### src/rtl/lsu_if.sv
// CPU-side request/response and memory-side bus of the load/store unit.
// The LSU takes the slave view; the CPU/memory environment takes the master view.
interface lsu_if;
  // CPU request
  logic        req;
  logic        wr;
  logic [1:0]  size;
  logic        uns;
  logic [31:0] addr;
  logic [31:0] wdata;
  // CPU response
  logic        busy;
  logic        done;
  logic        err;
  logic [31:0] rdata;
  // Word data memory port
  logic        mem_we;
  logic [31:0] mem_addr;
  logic [31:0] mem_wdata;
  logic [31:0] mem_rdata;

  modport slave (
    input  req, wr, size, uns, addr, wdata, mem_rdata,
    output busy, done, err, rdata, mem_we, mem_addr, mem_wdata
  );

  modport master (
    output req, wr, size, uns, addr, wdata, mem_rdata,
    input  busy, done, err, rdata, mem_we, mem_addr, mem_wdata
  );
endinterface

### src/rtl/lsu.sv
// Load/store unit: byte/halfword/word loads with sign or zero extension,
// word stores in one write, sub-word stores by read-modify-write of the
// memory word, and optional rejection of misaligned accesses.
module lsu #(
  parameter bit CHECK_ALIGN = 1'b1
) (
  input logic clk,
  input logic rst,
  lsu_if.slave bus
);

  typedef enum logic [2:0] {
    IDLE   = 3'd0,
    LOAD   = 3'd1,
    STORE  = 3'd2,
    RMW_RD = 3'd3,
    RMW_WR = 3'd4,
    DONE   = 3'd5
  } state_t;

  state_t      state_reg;
  state_t      state_next;

  logic        wr_reg;
  logic [1:0]  size_reg;
  logic        uns_reg;
  logic [31:0] addr_reg;
  logic [31:0] wdata_reg;
  logic        err_reg;
  logic [31:0] rdata_reg;
  logic [31:0] merge_reg;

  logic        misaligned;
  logic [31:0] load_data;
  logic [31:0] merge_data;

  // Size code 11 behaves as a word, so bit 1 alone identifies word accesses.
  assign misaligned = CHECK_ALIGN &&
                      (((bus.size == 2'b01) && bus.addr[0]) ||
                       (bus.size[1] && (bus.addr[1:0] != 2'b00)));

  // Extend the memory read according to the latched size and signedness.
  always_comb begin
    load_data = bus.mem_rdata;
    if (!size_reg[1]) begin
      if (size_reg[0])
        load_data = {{16{~uns_reg & bus.mem_rdata[15]}}, bus.mem_rdata[15:0]};
      else
        load_data = {{24{~uns_reg & bus.mem_rdata[7]}}, bus.mem_rdata[7:0]};
    end
  end

  // Replace the low byte or half of the fetched word with the store data.
  always_comb begin
    merge_data = bus.mem_rdata;
    if (size_reg[0])
      merge_data[15:0] = wdata_reg[15:0];
    else
      merge_data[7:0] = wdata_reg[7:0];
  end

  // State register; reset abandons any access in flight.
  always_ff @(posedge clk or negedge rst) begin
    if (!rst)
      state_reg <= IDLE;
    else
      state_reg <= state_next;
  end

  // Next-state selection; requests are only looked at in IDLE.
  always_comb begin
    state_next = state_reg;
    case (state_reg)
      IDLE: begin
        if (bus.req) begin
          if (misaligned)
            state_next = DONE;
          else if (!bus.wr)
            state_next = LOAD;
          else if (bus.size[1])
            state_next = STORE;
          else
            state_next = RMW_RD;
        end
      end
      LOAD:    state_next = DONE;
      STORE:   state_next = DONE;
      RMW_RD:  state_next = RMW_WR;
      RMW_WR:  state_next = DONE;
      DONE:    state_next = IDLE;
      default: state_next = IDLE;
    endcase
  end

  // Request latching, load capture and read-modify-write capture.
  always_ff @(posedge clk or negedge rst) begin
    if (!rst) begin
      wr_reg    <= 1'b0;
      size_reg  <= 2'b00;
      uns_reg   <= 1'b0;
      addr_reg  <= 32'd0;
      wdata_reg <= 32'd0;
      err_reg   <= 1'b0;
      rdata_reg <= 32'd0;
      merge_reg <= 32'd0;
    end else begin
      if (state_reg == IDLE && bus.req) begin
        wr_reg    <= bus.wr;
        size_reg  <= bus.size;
        uns_reg   <= bus.uns;
        addr_reg  <= bus.addr;
        wdata_reg <= bus.wdata;
        err_reg   <= misaligned;
      end
      if (state_reg == LOAD)
        rdata_reg <= load_data;
      if (state_reg == RMW_RD)
        merge_reg <= merge_data;
    end
  end

  assign bus.busy      = (state_reg != IDLE);
  assign bus.done      = (state_reg == DONE);
  assign bus.err       = (state_reg == DONE) && err_reg;
  assign bus.rdata     = rdata_reg;
  assign bus.mem_we    = ((state_reg == STORE) || (state_reg == RMW_WR)) && wr_reg;
  assign bus.mem_addr  = (state_reg == IDLE) ? bus.addr : addr_reg;
  assign bus.mem_wdata = (state_reg == RMW_WR) ? merge_reg : wdata_reg;

endmodule

### src/flat_wrapper.sv
// flat-port wrapper written by rule: the top's interface ports become plain ports
module lsu_flat 
#(
  parameter bit CHECK_ALIGN = 1'b1
)
  (clk, rst, bus_req, bus_wr, bus_size, bus_uns, bus_addr, bus_wdata, bus_mem_rdata, bus_busy, bus_done, bus_err, bus_rdata, bus_mem_we, bus_mem_addr, bus_mem_wdata);
  lsu_if bus_i ();
  input logic clk;
  input logic rst;
  input wire logic [$bits(bus_i.req)-1:0] bus_req;
  input wire logic [$bits(bus_i.wr)-1:0] bus_wr;
  input wire logic [$bits(bus_i.size)-1:0] bus_size;
  input wire logic [$bits(bus_i.uns)-1:0] bus_uns;
  input wire logic [$bits(bus_i.addr)-1:0] bus_addr;
  input wire logic [$bits(bus_i.wdata)-1:0] bus_wdata;
  input wire logic [$bits(bus_i.mem_rdata)-1:0] bus_mem_rdata;
  output wire logic [$bits(bus_i.busy)-1:0] bus_busy;
  output wire logic [$bits(bus_i.done)-1:0] bus_done;
  output wire logic [$bits(bus_i.err)-1:0] bus_err;
  output wire logic [$bits(bus_i.rdata)-1:0] bus_rdata;
  output wire logic [$bits(bus_i.mem_we)-1:0] bus_mem_we;
  output wire logic [$bits(bus_i.mem_addr)-1:0] bus_mem_addr;
  output wire logic [$bits(bus_i.mem_wdata)-1:0] bus_mem_wdata;
  assign bus_i.req = bus_req;
  assign bus_i.wr = bus_wr;
  assign bus_i.size = bus_size;
  assign bus_i.uns = bus_uns;
  assign bus_i.addr = bus_addr;
  assign bus_i.wdata = bus_wdata;
  assign bus_i.mem_rdata = bus_mem_rdata;
  assign bus_busy = bus_i.busy;
  assign bus_done = bus_i.done;
  assign bus_err = bus_i.err;
  assign bus_rdata = bus_i.rdata;
  assign bus_mem_we = bus_i.mem_we;
  assign bus_mem_addr = bus_i.mem_addr;
  assign bus_mem_wdata = bus_i.mem_wdata;
  lsu #(.CHECK_ALIGN(CHECK_ALIGN)) u_core (.clk(clk), .rst(rst), .bus(bus_i));
endmodule
### config.mk
export PLATFORM = asap7
export DESIGN_NAME = lsu_flat
export DESIGN_NICKNAME = d
export VERILOG_FILES = /design/src/rtl/lsu_if.sv /design/src/rtl/lsu.sv /design/src/flat_wrapper.sv
export SDC_FILE = /design/constraint.sdc
export NUM_CORES = 1
export LEC_CHECK = 0
export ABC_CLOCK_PERIOD_IN_PS = 500
export CORE_ASPECT_RATIO = 1.75
export CORE_MARGIN = 1.2
export CORE_UTILIZATION = 55
export CORNER = TC
export CTS_BUF_LIST = BUFx4_ASAP7_75t_R
export CTS_CLUSTER_DIAMETER = 10
export CTS_CLUSTER_SIZE = 20
export DETAILED_ROUTE_END_ITERATION = 6
export DONT_BUFFER_PORTS = 1
export HOLD_SLACK_MARGIN = 8.0
export PLACE_DENSITY = 0.73
export SYNTH_ARGS = -nofsm -noshare
export SYNTH_HDL_FRONTEND = slang
export SYNTH_SLANG_ARGS = --single-unit
### constraint.sdc
# times in ps, capacitances in fF
create_clock -name clk -period 500 [get_ports clk]
set_clock_uncertainty 15 [all_clocks]
set_input_delay 25 -clock clk [delete_from_list [all_inputs] [get_ports clk]]
set_output_delay 25 -clock clk [all_outputs]
set_load 1 [all_outputs]
==> results of run 1 <==
worst min-delay path by stage:
stage | startpoint | end | slack [ps] | depth (start not counted)
2_1_floorplan | rst | u_core.addr_reg[0]$_DFFE_PN0P_ | -11 | 0
3_3_place_gp | rst | u_core.wdata_reg[26]$_DFFE_PN0P_ | -9 | 0
3_5_place_dp | rst | u_core.wdata_reg[25]$_DFFE_PN0P_ | -8 | 0
4_1_cts | bus_mem_rdata[6] | u_core.bus.rdata[6]$_DFFE_PN0P_ | -52 | 2
5_1_grt | bus_addr[19] | u_core.addr_reg[19]$_DFFE_PN0P_ | -34 | 3
6_report | bus_mem_rdata[22] | u_core.merge_reg[22]$_DFFE_PN0P_ | -29 | 3
synthesized netlist by cell type:
cell         count  area share
OA21x2          42       0.040
BUFx12f          7       0.017
AND4x1          18       0.017
OAI21x1          1      0.0011
BUFx6f           3      0.0040
INVx1           41       0.017
NOR2x1         103       0.083
AO21x1         134        0.11
AND3x1          11      0.0089
OA211x2          1      0.0011
AOI21x1         64       0.069
BUFx3           17       0.014
OR3x1            1     0.00081
XOR2x2           1      0.0015
OA31x2          16       0.032
DFFASRHQNx1    136        0.48
OR2x2            9      0.0073
AO31x2          25       0.054
NAND2x1         13       0.010
AND2x2          19       0.015
AO22x1           1      0.0012
BUFx2           33       0.022
OR4x1            1     0.00094
TIEHIx1          1     0.00040
power breakdown:
part | internal (mW) | total, mW | switching [mW]
clock | 0.0781 | 0.203 | 0.125
sequential | 0.530 | 0.654 | 0.124
combinational | 0.602 | 1.15 | 0.545
total | 1.21 | 2.00 | 0.794
final cells by class:
cell class	count	area, sq um
sequential	136	51.6
multi-input combinational	460	48.9
fill	819	45.7
timing repair buffer	437	32.5
tie	136	5.95
tap	136	3.97
clock buffer	19	1.94
inverter	41	1.79
clock inverter	13	1.01
cells by family (layout without fill, tap and decap cells):
logic type | after synthesis | after routing | synth area share
flip-flops | 136 | 136 | 0.475
other | 1 | 136 | 0.000403
buffers and inverters | 101 | 510 | 0.0734
XOR/XNOR | 1 | 1 | 0.00148
AO/OA/AOI/OAI | 284 | 284 | 0.306
AND/OR/NAND/NOR | 175 | 175 | 0.144
per-stage QoR:
step | hold WS [ps] | instance area [sq um]
6_report | -28.8 | 148
3_5_place_dp | -8.36 | 114
4_1_cts | -52.0 | 131
3_3_place_gp | -8.73 | 114
2_1_floorplan | -11.2 | 114
5_1_grt | -34.0 | 148
worst register-to-register path, stage delays in order (launching register included):
cell,delay (ps)
DFFASRHQNx1,75
BUFx3,54
AND4x1,54
BUFx6f,36
NOR2x1,100
AO21x1,30
BUFx2,21
BUFx2,18
layer usage:
layer / vias up / GRT usage / share of wire
M7: - / 0 / 0
M6: 0 / 0 / 0
M5: 2 / 0.0477 / 0.051
M4: 135 / 0.0423 / 0.11
M3: 753 / 0.261 / 0.56
M2: 4966 / 0.219 / 0.28
M1: 3306 / - / -
timing repair:
item / CTS / global route
setup buffers: 0 / 0
hold endpoints to repair: 264 / 152
hold buffers: 192 / 230
==> metrics.cfg, run 1 <==
[status]
run_status = finished with violations
violations = hold timing

[grt]
grt_max_degree = 137
grt_pass1_vias = 7726
grt_pass1_wl_mm = 4.02
track_usage = 0.117
grt_overflow = 0

[cts]
cts_tree = done
htreeDepth = 4
cts_made_buffers = 17
numClockSinks = 136
clock_latency_ps = 76
cts.path.max_buffers = 2
clk_root_buffer_cell = BUFx4
clk_pin_slew_ps = 27

[setup_path]
critical_path.max_stage_delay_ps = 77
r2r_setup_slack_ps = 92
setup.worst_path.start = u_core.state_reg[1]$_DFFE_PN0P_
critPathTopFamily = buffers and inverters
crit_end = bus_mem_wdata[17]
crit_buf_inv = 3
cp_slowest_cell = DFFASRHQNx1
crit_type = flip-flop to output port
r2r.worst_path.cells = 7
crit_path_end_kind = output port
startpoint_type = flip-flop
r2r_start = u_core.state_reg[1]$_DFFE_PN0P_
worst-path-stages = 6
cp_data_required_time_ps = 460
timing.critical_path.mode_cell = BUFx3
cp_max_fo = 33
crit_chain = BUFx3, NAND2x1, BUFx3, NOR2x1, BUFx3, AOI21x1
critPathArrivalTime_ps = 396
regToRegEndpoint = u_core.wdata_reg[28]$_DFFE_PN0P_

[routing]
ant_nets = 0
dr_wl_m4_microns = 335
routed_wl_mm = 3.01
drtPass1Iterations = 4
avgViaCountPerCell = 6.65
drt-initial-drc-count = 191
m2Wirelength_microns = 838
avgRoutedWirePerCell_microns = 2.18
num_vias = 9162
remaining_drc_errors = 0
dr_wl_m3_mm = 1.68

[logic_synthesis]
syn_area_per_cell_sq_um = 0.155
yosys_register_bits = 136
ys_warn_count = 1
synthCells = 698
netlist_area_sq_um = 108
yosysSeqAreaShare = 0.475
ys_types = 24

[placement]
dp_hpwl_mm = 1.80
placed_cells_incl_taps = 924
gp_congestion = 0.571
port_buffers = 0
pre_cts_slack_ps = 155

[pwr]
ir_drop_uv = 6110
total_power_mw = 2.00
power.static_leakage_nw = 97.4
powerDensity_nw_per_um2 = 13600

[layout]
final_util = 0.764
final_cell_mix = BUFx2 (420), DFFASRHQNx1 (136), TIEHIx1 (136), AO21x1 (134), NOR2x1 (103)
final_cell_count_no_fill = 1378
finalNetCount = 1332
area_growth_pct = 36.1
antenna_cells = 0
layout.cells.most_common = BUFx2
drive_above_1_share = 0.469

[timing]
relSlewSlack = 0.174
finalWorstSetupSlack_ps = 63.7
tightest_slew_ps = 264
setup_viol = 0
hold_violations = 38
fin_crit_ps = 436
rsz0062_at_grt = false
timing.setup.tns_ps = 0
timing.fmax_ghz = 2.29
final-max-slew-violation-count = 0
whs_ps = -28.8
finalCritPeriodShare = 0.873

[floorplanning]
die_x_microns = 13.0
dieArea_sq_um = 273
core-area_sq_um = 193
rows = 68
start_util = 0.561
boundaryPins = 203
die_h_microns = 21.0

[min_path]
hold_path_class = input pin to flip-flop

[flow_run]
cap_violations = 0

Power figures use the tool's default switching activity.
==> inputs of run 2 (changes only) <==
--- a/config.mk
+++ b/config.mk
@@ -15,7 +15,7 @@
 export CTS_CLUSTER_SIZE = 20
 export DETAILED_ROUTE_END_ITERATION = 6
 export DONT_BUFFER_PORTS = 1
-export HOLD_SLACK_MARGIN = 8.0
+export HOLD_SLACK_MARGIN = 5.0
 export PLACE_DENSITY = 0.73
 export SYNTH_ARGS = -nofsm -noshare
 export SYNTH_HDL_FRONTEND = slang
==> run 2 against run 1 <==
Effect of this change: the run still ends with hold timing unresolved; clock power is essentially flat; die area is the same; setup slack lost 1.0 ps; combinational power is essentially flat; utilization is the same; sequential share of layout area is the same; critical endpoint unchanged; sequential power is essentially flat; register-to-register slack gained 3 ps; count of clock-buffer cells in the layout is the same; critical path depth is the same.
==> metrics.cfg, run 2 (synthesis gave the netlist of run 1 again) <==
[status]
run_status = finished with violations
violations = hold timing

[routing]
drtPass1Iterations = 4  ; unchanged
routed_wl_mm = 3.00  ; -0.37%
drt-initial-drc-count = 188  ; -1.6%
num_vias = 9183  ; +0.23%
avgViaCountPerCell = 6.66  ; +0.23%
remaining_drc_errors = 0  ; unchanged
ant_nets = 0  ; unchanged
avgRoutedWirePerCell_microns = 2.17  ; -0.37%

[setup_path]
startpoint_type = flip-flop
r2r.worst_path.cells = 7  ; unchanged
critPathArrivalTime_ps = 397  ; about the same
cp_slowest_cell = DFFASRHQNx1
crit_chain = BUFx3, NAND2x1, BUFx3, NOR2x1, BUFx3, AOI21x1
regToRegEndpoint = u_core.wdata_reg[28]$_DFFE_PN0P_
timing.critical_path.mode_cell = BUFx3
crit_path_end_kind = output port
r2r_setup_slack_ps = 95  ; +3 ps
crit_type = flip-flop to output port
r2r_start = u_core.state_reg[1]$_DFFE_PN0P_
critical_path.max_stage_delay_ps = 77  ; about the same
cp_max_fo = 33  ; unchanged
cp_data_required_time_ps = 460  ; about the same

[floorplanning]
core-area_sq_um = 193  ; unchanged
rows = 68  ; unchanged
die_h_microns = 21.0  ; unchanged
die_x_microns = 13.0  ; unchanged
boundaryPins = 203  ; unchanged
start_util = 0.561  ; unchanged
dieArea_sq_um = 273  ; unchanged

[min_path]
holdPathStages = 3  ; unchanged
min_to = u_core.merge_reg[26]$_DFFE_PN0P_
hold_path_class = input pin to flip-flop
hp-start = bus_mem_rdata[26]

[grt]
grt_max_degree = 137  ; unchanged
track_usage = 0.117  ; unchanged
grt_pass1_vias = 7726  ; unchanged
grt_overflow = 0  ; unchanged
grt_pass1_wl_mm = 4.02  ; unchanged

[layout]
fillers = 818  ; -0.12%
layout.cells.most_common = BUFx2
drive_above_1_share = 0.469  ; unchanged
final_cell_mix = BUFx2 (420), DFFASRHQNx1 (136), TIEHIx1 (136), AO21x1 (134), NOR2x1 (103)
antenna_cells = 0  ; unchanged
final_util = 0.764  ; unchanged
area_growth_pct = 36.1  ; unchanged
finalNetCount = 1332  ; unchanged

[timing]
tightest_slew_ps = 275  ; +10.3 ps
final-max-slew-violation-count = 0  ; unchanged
setup_viol = 0  ; unchanged
hold_violations = 37  ; -2.6%
whs_ps = -28.7  ; +0.124 ps
finalCritPeriodShare = 0.875  ; +0.00199
timing.fmax_ghz = 2.29  ; -0.23%
relSlewSlack = 0.142  ; -0.0323
timing.setup.tns_ps = 0  ; unchanged
rsz0062_at_grt = false
fin_crit_ps = 437  ; +0.997 ps

[cts]
cts.path.max_buffers = 2  ; unchanged
cts_tree = done
clock_latency_ps = 76  ; about the same
numClockSinks = 136  ; unchanged
clk_pin_slew_ps = 27  ; about the same
htreeDepth = 4  ; unchanged
cts_made_buffers = 17  ; unchanged
clk_root_buffer_cell = BUFx4

[placement]
port_buffers = 0  ; unchanged
gp_congestion = 0.571  ; unchanged
dp_hpwl_mm = 1.80  ; unchanged

[pwr]
powerDensity_nw_per_um2 = 13600  ; about the same
power.static_leakage_nw = 97.4  ; about the same
ir_drop_uv = 6110  ; +0.11%

[flow_run]
cap_violations = 0  ; unchanged

[run 2: cell counts in the layout (fill, tap and decap cells not counted)]
Identical to the previous run, type by type.
[run 2: critical path: cells and delay by family, from the launching register on]
family / cells / cell delay, ps
AND/OR/NAND/NOR: 2 / 48
AO/OA/AOI/OAI: 1 / 26
flip-flops: 1 / 77
buffers and inverters: 3 / 147
[run 2: timing repair]
| item | 4_1_cts | 5_1_grt |
|---|---|---|
| setup buffers | 0 | 0 |
| hold buffers | 192 | 230 |
| hold endpoints to repair | 264 | 131 |
[run 2: worst max path at each step]
stage                                          from                               end
global placement    u_core.state_reg[1]$_DFFE_PN0P_                  bus_mem_wdata[2]
global route        u_core.state_reg[1]$_DFFE_PN0P_                 bus_mem_wdata[15]
floorplan            u_core.size_reg[1]$_DFFE_PN0P_  u_core.bus.rdata[21]$_DFFE_PN0P_
detailed placement  u_core.state_reg[1]$_DFFE_PN0P_                  bus_mem_wdata[4]
CTS                 u_core.state_reg[1]$_DFFE_PN0P_                  bus_mem_wdata[4]
finish              u_core.state_reg[1]$_DFFE_PN0P_                 bus_mem_wdata[17]
[run 2: final cells by class]
cell class                 instances  area, sq um  area share
clock inverter                    13         1.01     0.00681
tie                              136         5.95      0.0403
tap                              136         3.97      0.0269
sequential                       136         51.6       0.349
multi-input combinational        460         48.9       0.331
timing repair buffer             437         32.5       0.220
inverter                          41         1.79      0.0121
clock buffer                      19         1.94      0.0131
[run 2: stage by stage]
| stage | total power, mW | cell area (sq um) | instances | setup WS, ps | hold WS [ps] |
|---|---|---|---|---|---|
| 5_1_grt | 2.07 | 148 | 1378 | 53.6 | -34.5 |
| 3_5_place_dp | 1.50 | 114 | 924 | 155 | -8.36 |
| 6_report | 2.00 | 148 | 1378 | 62.7 | -28.7 |
| 4_1_cts | 1.84 | 131 | 1148 | 69.2 | -52.0 |
| 3_3_place_gp | 1.48 | 114 | 924 | 160 | -8.73 |
| 2_1_floorplan | 1.44 | 114 | 833 | 245 | -11.2 |
[run 2: report_power, final]
group          switching (mW)  internal [mW]  leakage [nW]
logic                   0.544          0.602          70.5
registers               0.124          0.530          23.5
clock network           0.124         0.0781          3.37
[run 2: layer usage]
metal / track usage / wire (microns)
M7: 0 / 0
M5: 0.0477 / 149
M3: 0.261 / 1680
M6: 0 / 0
M4: 0.0423 / 337
M2: 0.219 / 830
==> inputs of run 3 (changes only) <==
--- a/config.mk
+++ b/config.mk
@@ -17,6 +17,7 @@
 export DONT_BUFFER_PORTS = 1
 export HOLD_SLACK_MARGIN = 5.0
 export PLACE_DENSITY = 0.73
+export RECOVER_POWER = 25
 export SYNTH_ARGS = -nofsm -noshare
 export SYNTH_HDL_FRONTEND = slang
 export SYNTH_SLANG_ARGS = --single-unit
==> run 3 against run 2 <==
Effect of this change: the flow finishes with violations (hold timing, capacitance limit, slew limit); non-clock buffer count unchanged; via count hardly changed; setup slack better by 0.55 ps; count of clock-buffer cells in the layout stayed put; largest power group unchanged.
==> metrics.cfg, run 3 (synthesis gave the netlist of run 1 again) <==
[setup_path]
r2r_setup_slack_ps = 95  ; about the same
crit_type = flip-flop to output port
critPathArrivalTime_ps = 397  ; about the same
cp_max_fo = 33  ; unchanged
startpoint_type = flip-flop
critical_path.max_stage_delay_ps = 77  ; about the same
crit_chain = BUFx3, NAND2x1, BUFx3, NOR2x1, BUFx3, AOI21x1
r2r.worst_path.cells = 7  ; unchanged
critPathTopFamily = buffers and inverters
timing.critical_path.mode_cell = BUFx3
cp_slowest_cell = DFFASRHQNx1
crit_path_end_kind = output port
regToRegEndpoint = u_core.wdata_reg[28]$_DFFE_PN0P_
r2r_start = u_core.state_reg[1]$_DFFE_PN0P_
cp_data_required_time_ps = 460  ; about the same
crit_buf_inv = 3  ; unchanged

[routing]
avgViaCountPerCell = 6.67  ; about the same
remaining_drc_errors = 0  ; unchanged
ant_nets = 0  ; unchanged
dr_wl_m3_mm = 1.68  ; about the same
drt-initial-drc-count = 187  ; -0.53%
m2Wirelength_microns = 833  ; +0.36%
drtPass1Iterations = 4  ; unchanged
routed_wl_mm = 3.00  ; unchanged
dr_wl_m4_microns = 336  ; -0.30%
num_vias = 9187  ; +0.044%
avgRoutedWirePerCell_microns = 2.17  ; unchanged

[floorplanning]
dieArea_sq_um = 273  ; unchanged
die_h_microns = 21.0  ; unchanged
boundaryPins = 203  ; unchanged
core-area_sq_um = 193  ; unchanged
start_util = 0.561  ; unchanged
rows = 68  ; unchanged
die_x_microns = 13.0  ; unchanged

[cts]
cts_made_buffers = 17  ; unchanged
numClockSinks = 136  ; unchanged
clk_pin_slew_ps = 27  ; about the same
cts_tree = done
clock_latency_ps = 76  ; about the same
clk_root_buffer_cell = BUFx4
postCtsSetupBuffers = 0  ; unchanged
cts.path.max_buffers = 2  ; unchanged
htreeDepth = 4  ; unchanged

[timing]
timing.fmax_ghz = 2.29  ; +0.13%
finalWorstSetupSlack_ps = 63.3  ; +0.548 ps
whs_ps = -28.8  ; -0.0372 ps
tightest_slew_ps = 645  ; +370 ps
finalCritPeriodShare = 0.873  ; -0.00110
final-max-slew-violation-count = 137  ; +137
hold_violations = 37  ; unchanged
fin_crit_ps = 437  ; -0.548 ps
rsz0062_at_grt = false
relSlewSlack = -1.01  ; -1.16
setup_viol = 0  ; unchanged
timing.setup.tns_ps = 0  ; unchanged

[min_path]
holdPathStages = 3  ; unchanged
min_to = u_core.merge_reg[26]$_DFFE_PN0P_
hp-start = bus_mem_rdata[26]
hold_path_class = input pin to flip-flop

[placement]
pre_cts_slack_ps = 155  ; unchanged
port_buffers = 0  ; unchanged
dp_hpwl_mm = 1.80  ; unchanged
dpl-instance-area_sq_um = 114  ; unchanged
gp_congestion = 0.571  ; unchanged

[grt]
grt_pass1_wl_mm = 4.02  ; unchanged
grt_pass1_vias = 7726  ; unchanged
grt_max_degree = 137  ; unchanged
track_usage = 0.117  ; unchanged
grt_overflow = 0  ; unchanged

[layout]
final_cell_mix = BUFx2 (421), DFFASRHQNx1 (136), TIEHIx1 (136), AO21x1 (134), NOR2x1 (103)
finalNetCount = 1332  ; unchanged
area_growth_pct = 35.9
fillers = 821  ; +0.37%
drive_above_1_share = 0.469  ; unchanged
antenna_cells = 0  ; unchanged
layout.cells.most_common = BUFx2
stdcell_area_sq_um = 147  ; -0.12%
final_util = 0.763  ; -0.000905

[flow_run]
cap_violations = 1  ; +1

[status]
violations = hold timing, capacitance limit, slew limit
run_status = finished with violations

[pwr]
power.static_leakage_nw = 97.1  ; -0.30%
powerDensity_nw_per_um2 = 13600  ; +0.15%
ir_drop_uv = 6100  ; -0.20%
total_power_mw = 2.00  ; about the same

==> run 3: changes by cell type in the layout (fill, tap and decap cells not counted) <==
cell | previous run | this run
BUFx2 | 420 | 421
BUFx4 | 19 | 20
BUFx8 | 2 | 0
==> run 3: stage by stage <==
step	hold slack, ps	instances
3_5_place_dp	-8.36	924
3_3_place_gp	-8.73	924
5_1_grt	-34.5	1378
6_report	-28.8	1378
2_1_floorplan	-11.2	833
4_1_cts	-52.0	1148
==> run 3: layout make-up <==
type | count | area [sq um] | share of cell area
Sequential cell | 136 | 51.6 | 0.350
Multi-Input combinational cell | 460 | 48.9 | 0.332
Timing Repair Buffer | 437 | 32.3 | 0.219
Tie cell | 136 | 5.95 | 0.0403
Tap cell | 136 | 3.97 | 0.0269
Clock buffer | 19 | 1.94 | 0.0132
Inverter | 41 | 1.79 | 0.0122
Clock inverter | 13 | 1.01 | 0.00682
==> run 3: worst reg2reg max path: cells and delay by family (launching register included) <==
kind | cells | stage delay (ps)
and+or+nand+nor | 2 | 151
buffers and inverters | 4 | 130
DFF | 1 | 75
AOI/OAI and AO/OA | 1 | 29
==> run 3: repair_timing <==
item                                    4_1_cts  5_1_grt
endpoints found under the setup margin        0        0
hold buffers                                192      230
hold endpoints to repair                    264      131
==> run 3: worst max-delay path by stage <==
| stage | endpoint | cells after the start | startpoint |
|---|---|---|---|
| after floorplan | u_core.bus.rdata[21]$_DFFE_PN0P_ | 5 | u_core.size_reg[1]$_DFFE_PN0P_ |
| after global placement | bus_mem_wdata[2] | 6 | u_core.state_reg[1]$_DFFE_PN0P_ |
| after detailed placement | bus_mem_wdata[4] | 6 | u_core.state_reg[1]$_DFFE_PN0P_ |
| after CTS | bus_mem_wdata[4] | 6 | u_core.state_reg[1]$_DFFE_PN0P_ |
| after global routing | bus_mem_wdata[15] | 6 | u_core.state_reg[1]$_DFFE_PN0P_ |
| final | bus_mem_wdata[17] | 6 | u_core.state_reg[1]$_DFFE_PN0P_ |
==> run 3: metal layers <==
| layer | GRT usage | part of all wire |
|---|---|---|
| M2 | 0.219 | 0.28 |
| M3 | 0.261 | 0.56 |
| M4 | 0.0423 | 0.11 |
| M5 | 0.0477 | 0.050 |
| M6 | 0 | 0 |
| M7 | 0 | 0 |
==> run 3: report_power, final <==
part           internal [mW]  leakage, nW  switching (mW)
sequential             0.531         23.5           0.124
combinational          0.601         70.2           0.544
clock                 0.0781         3.37           0.124
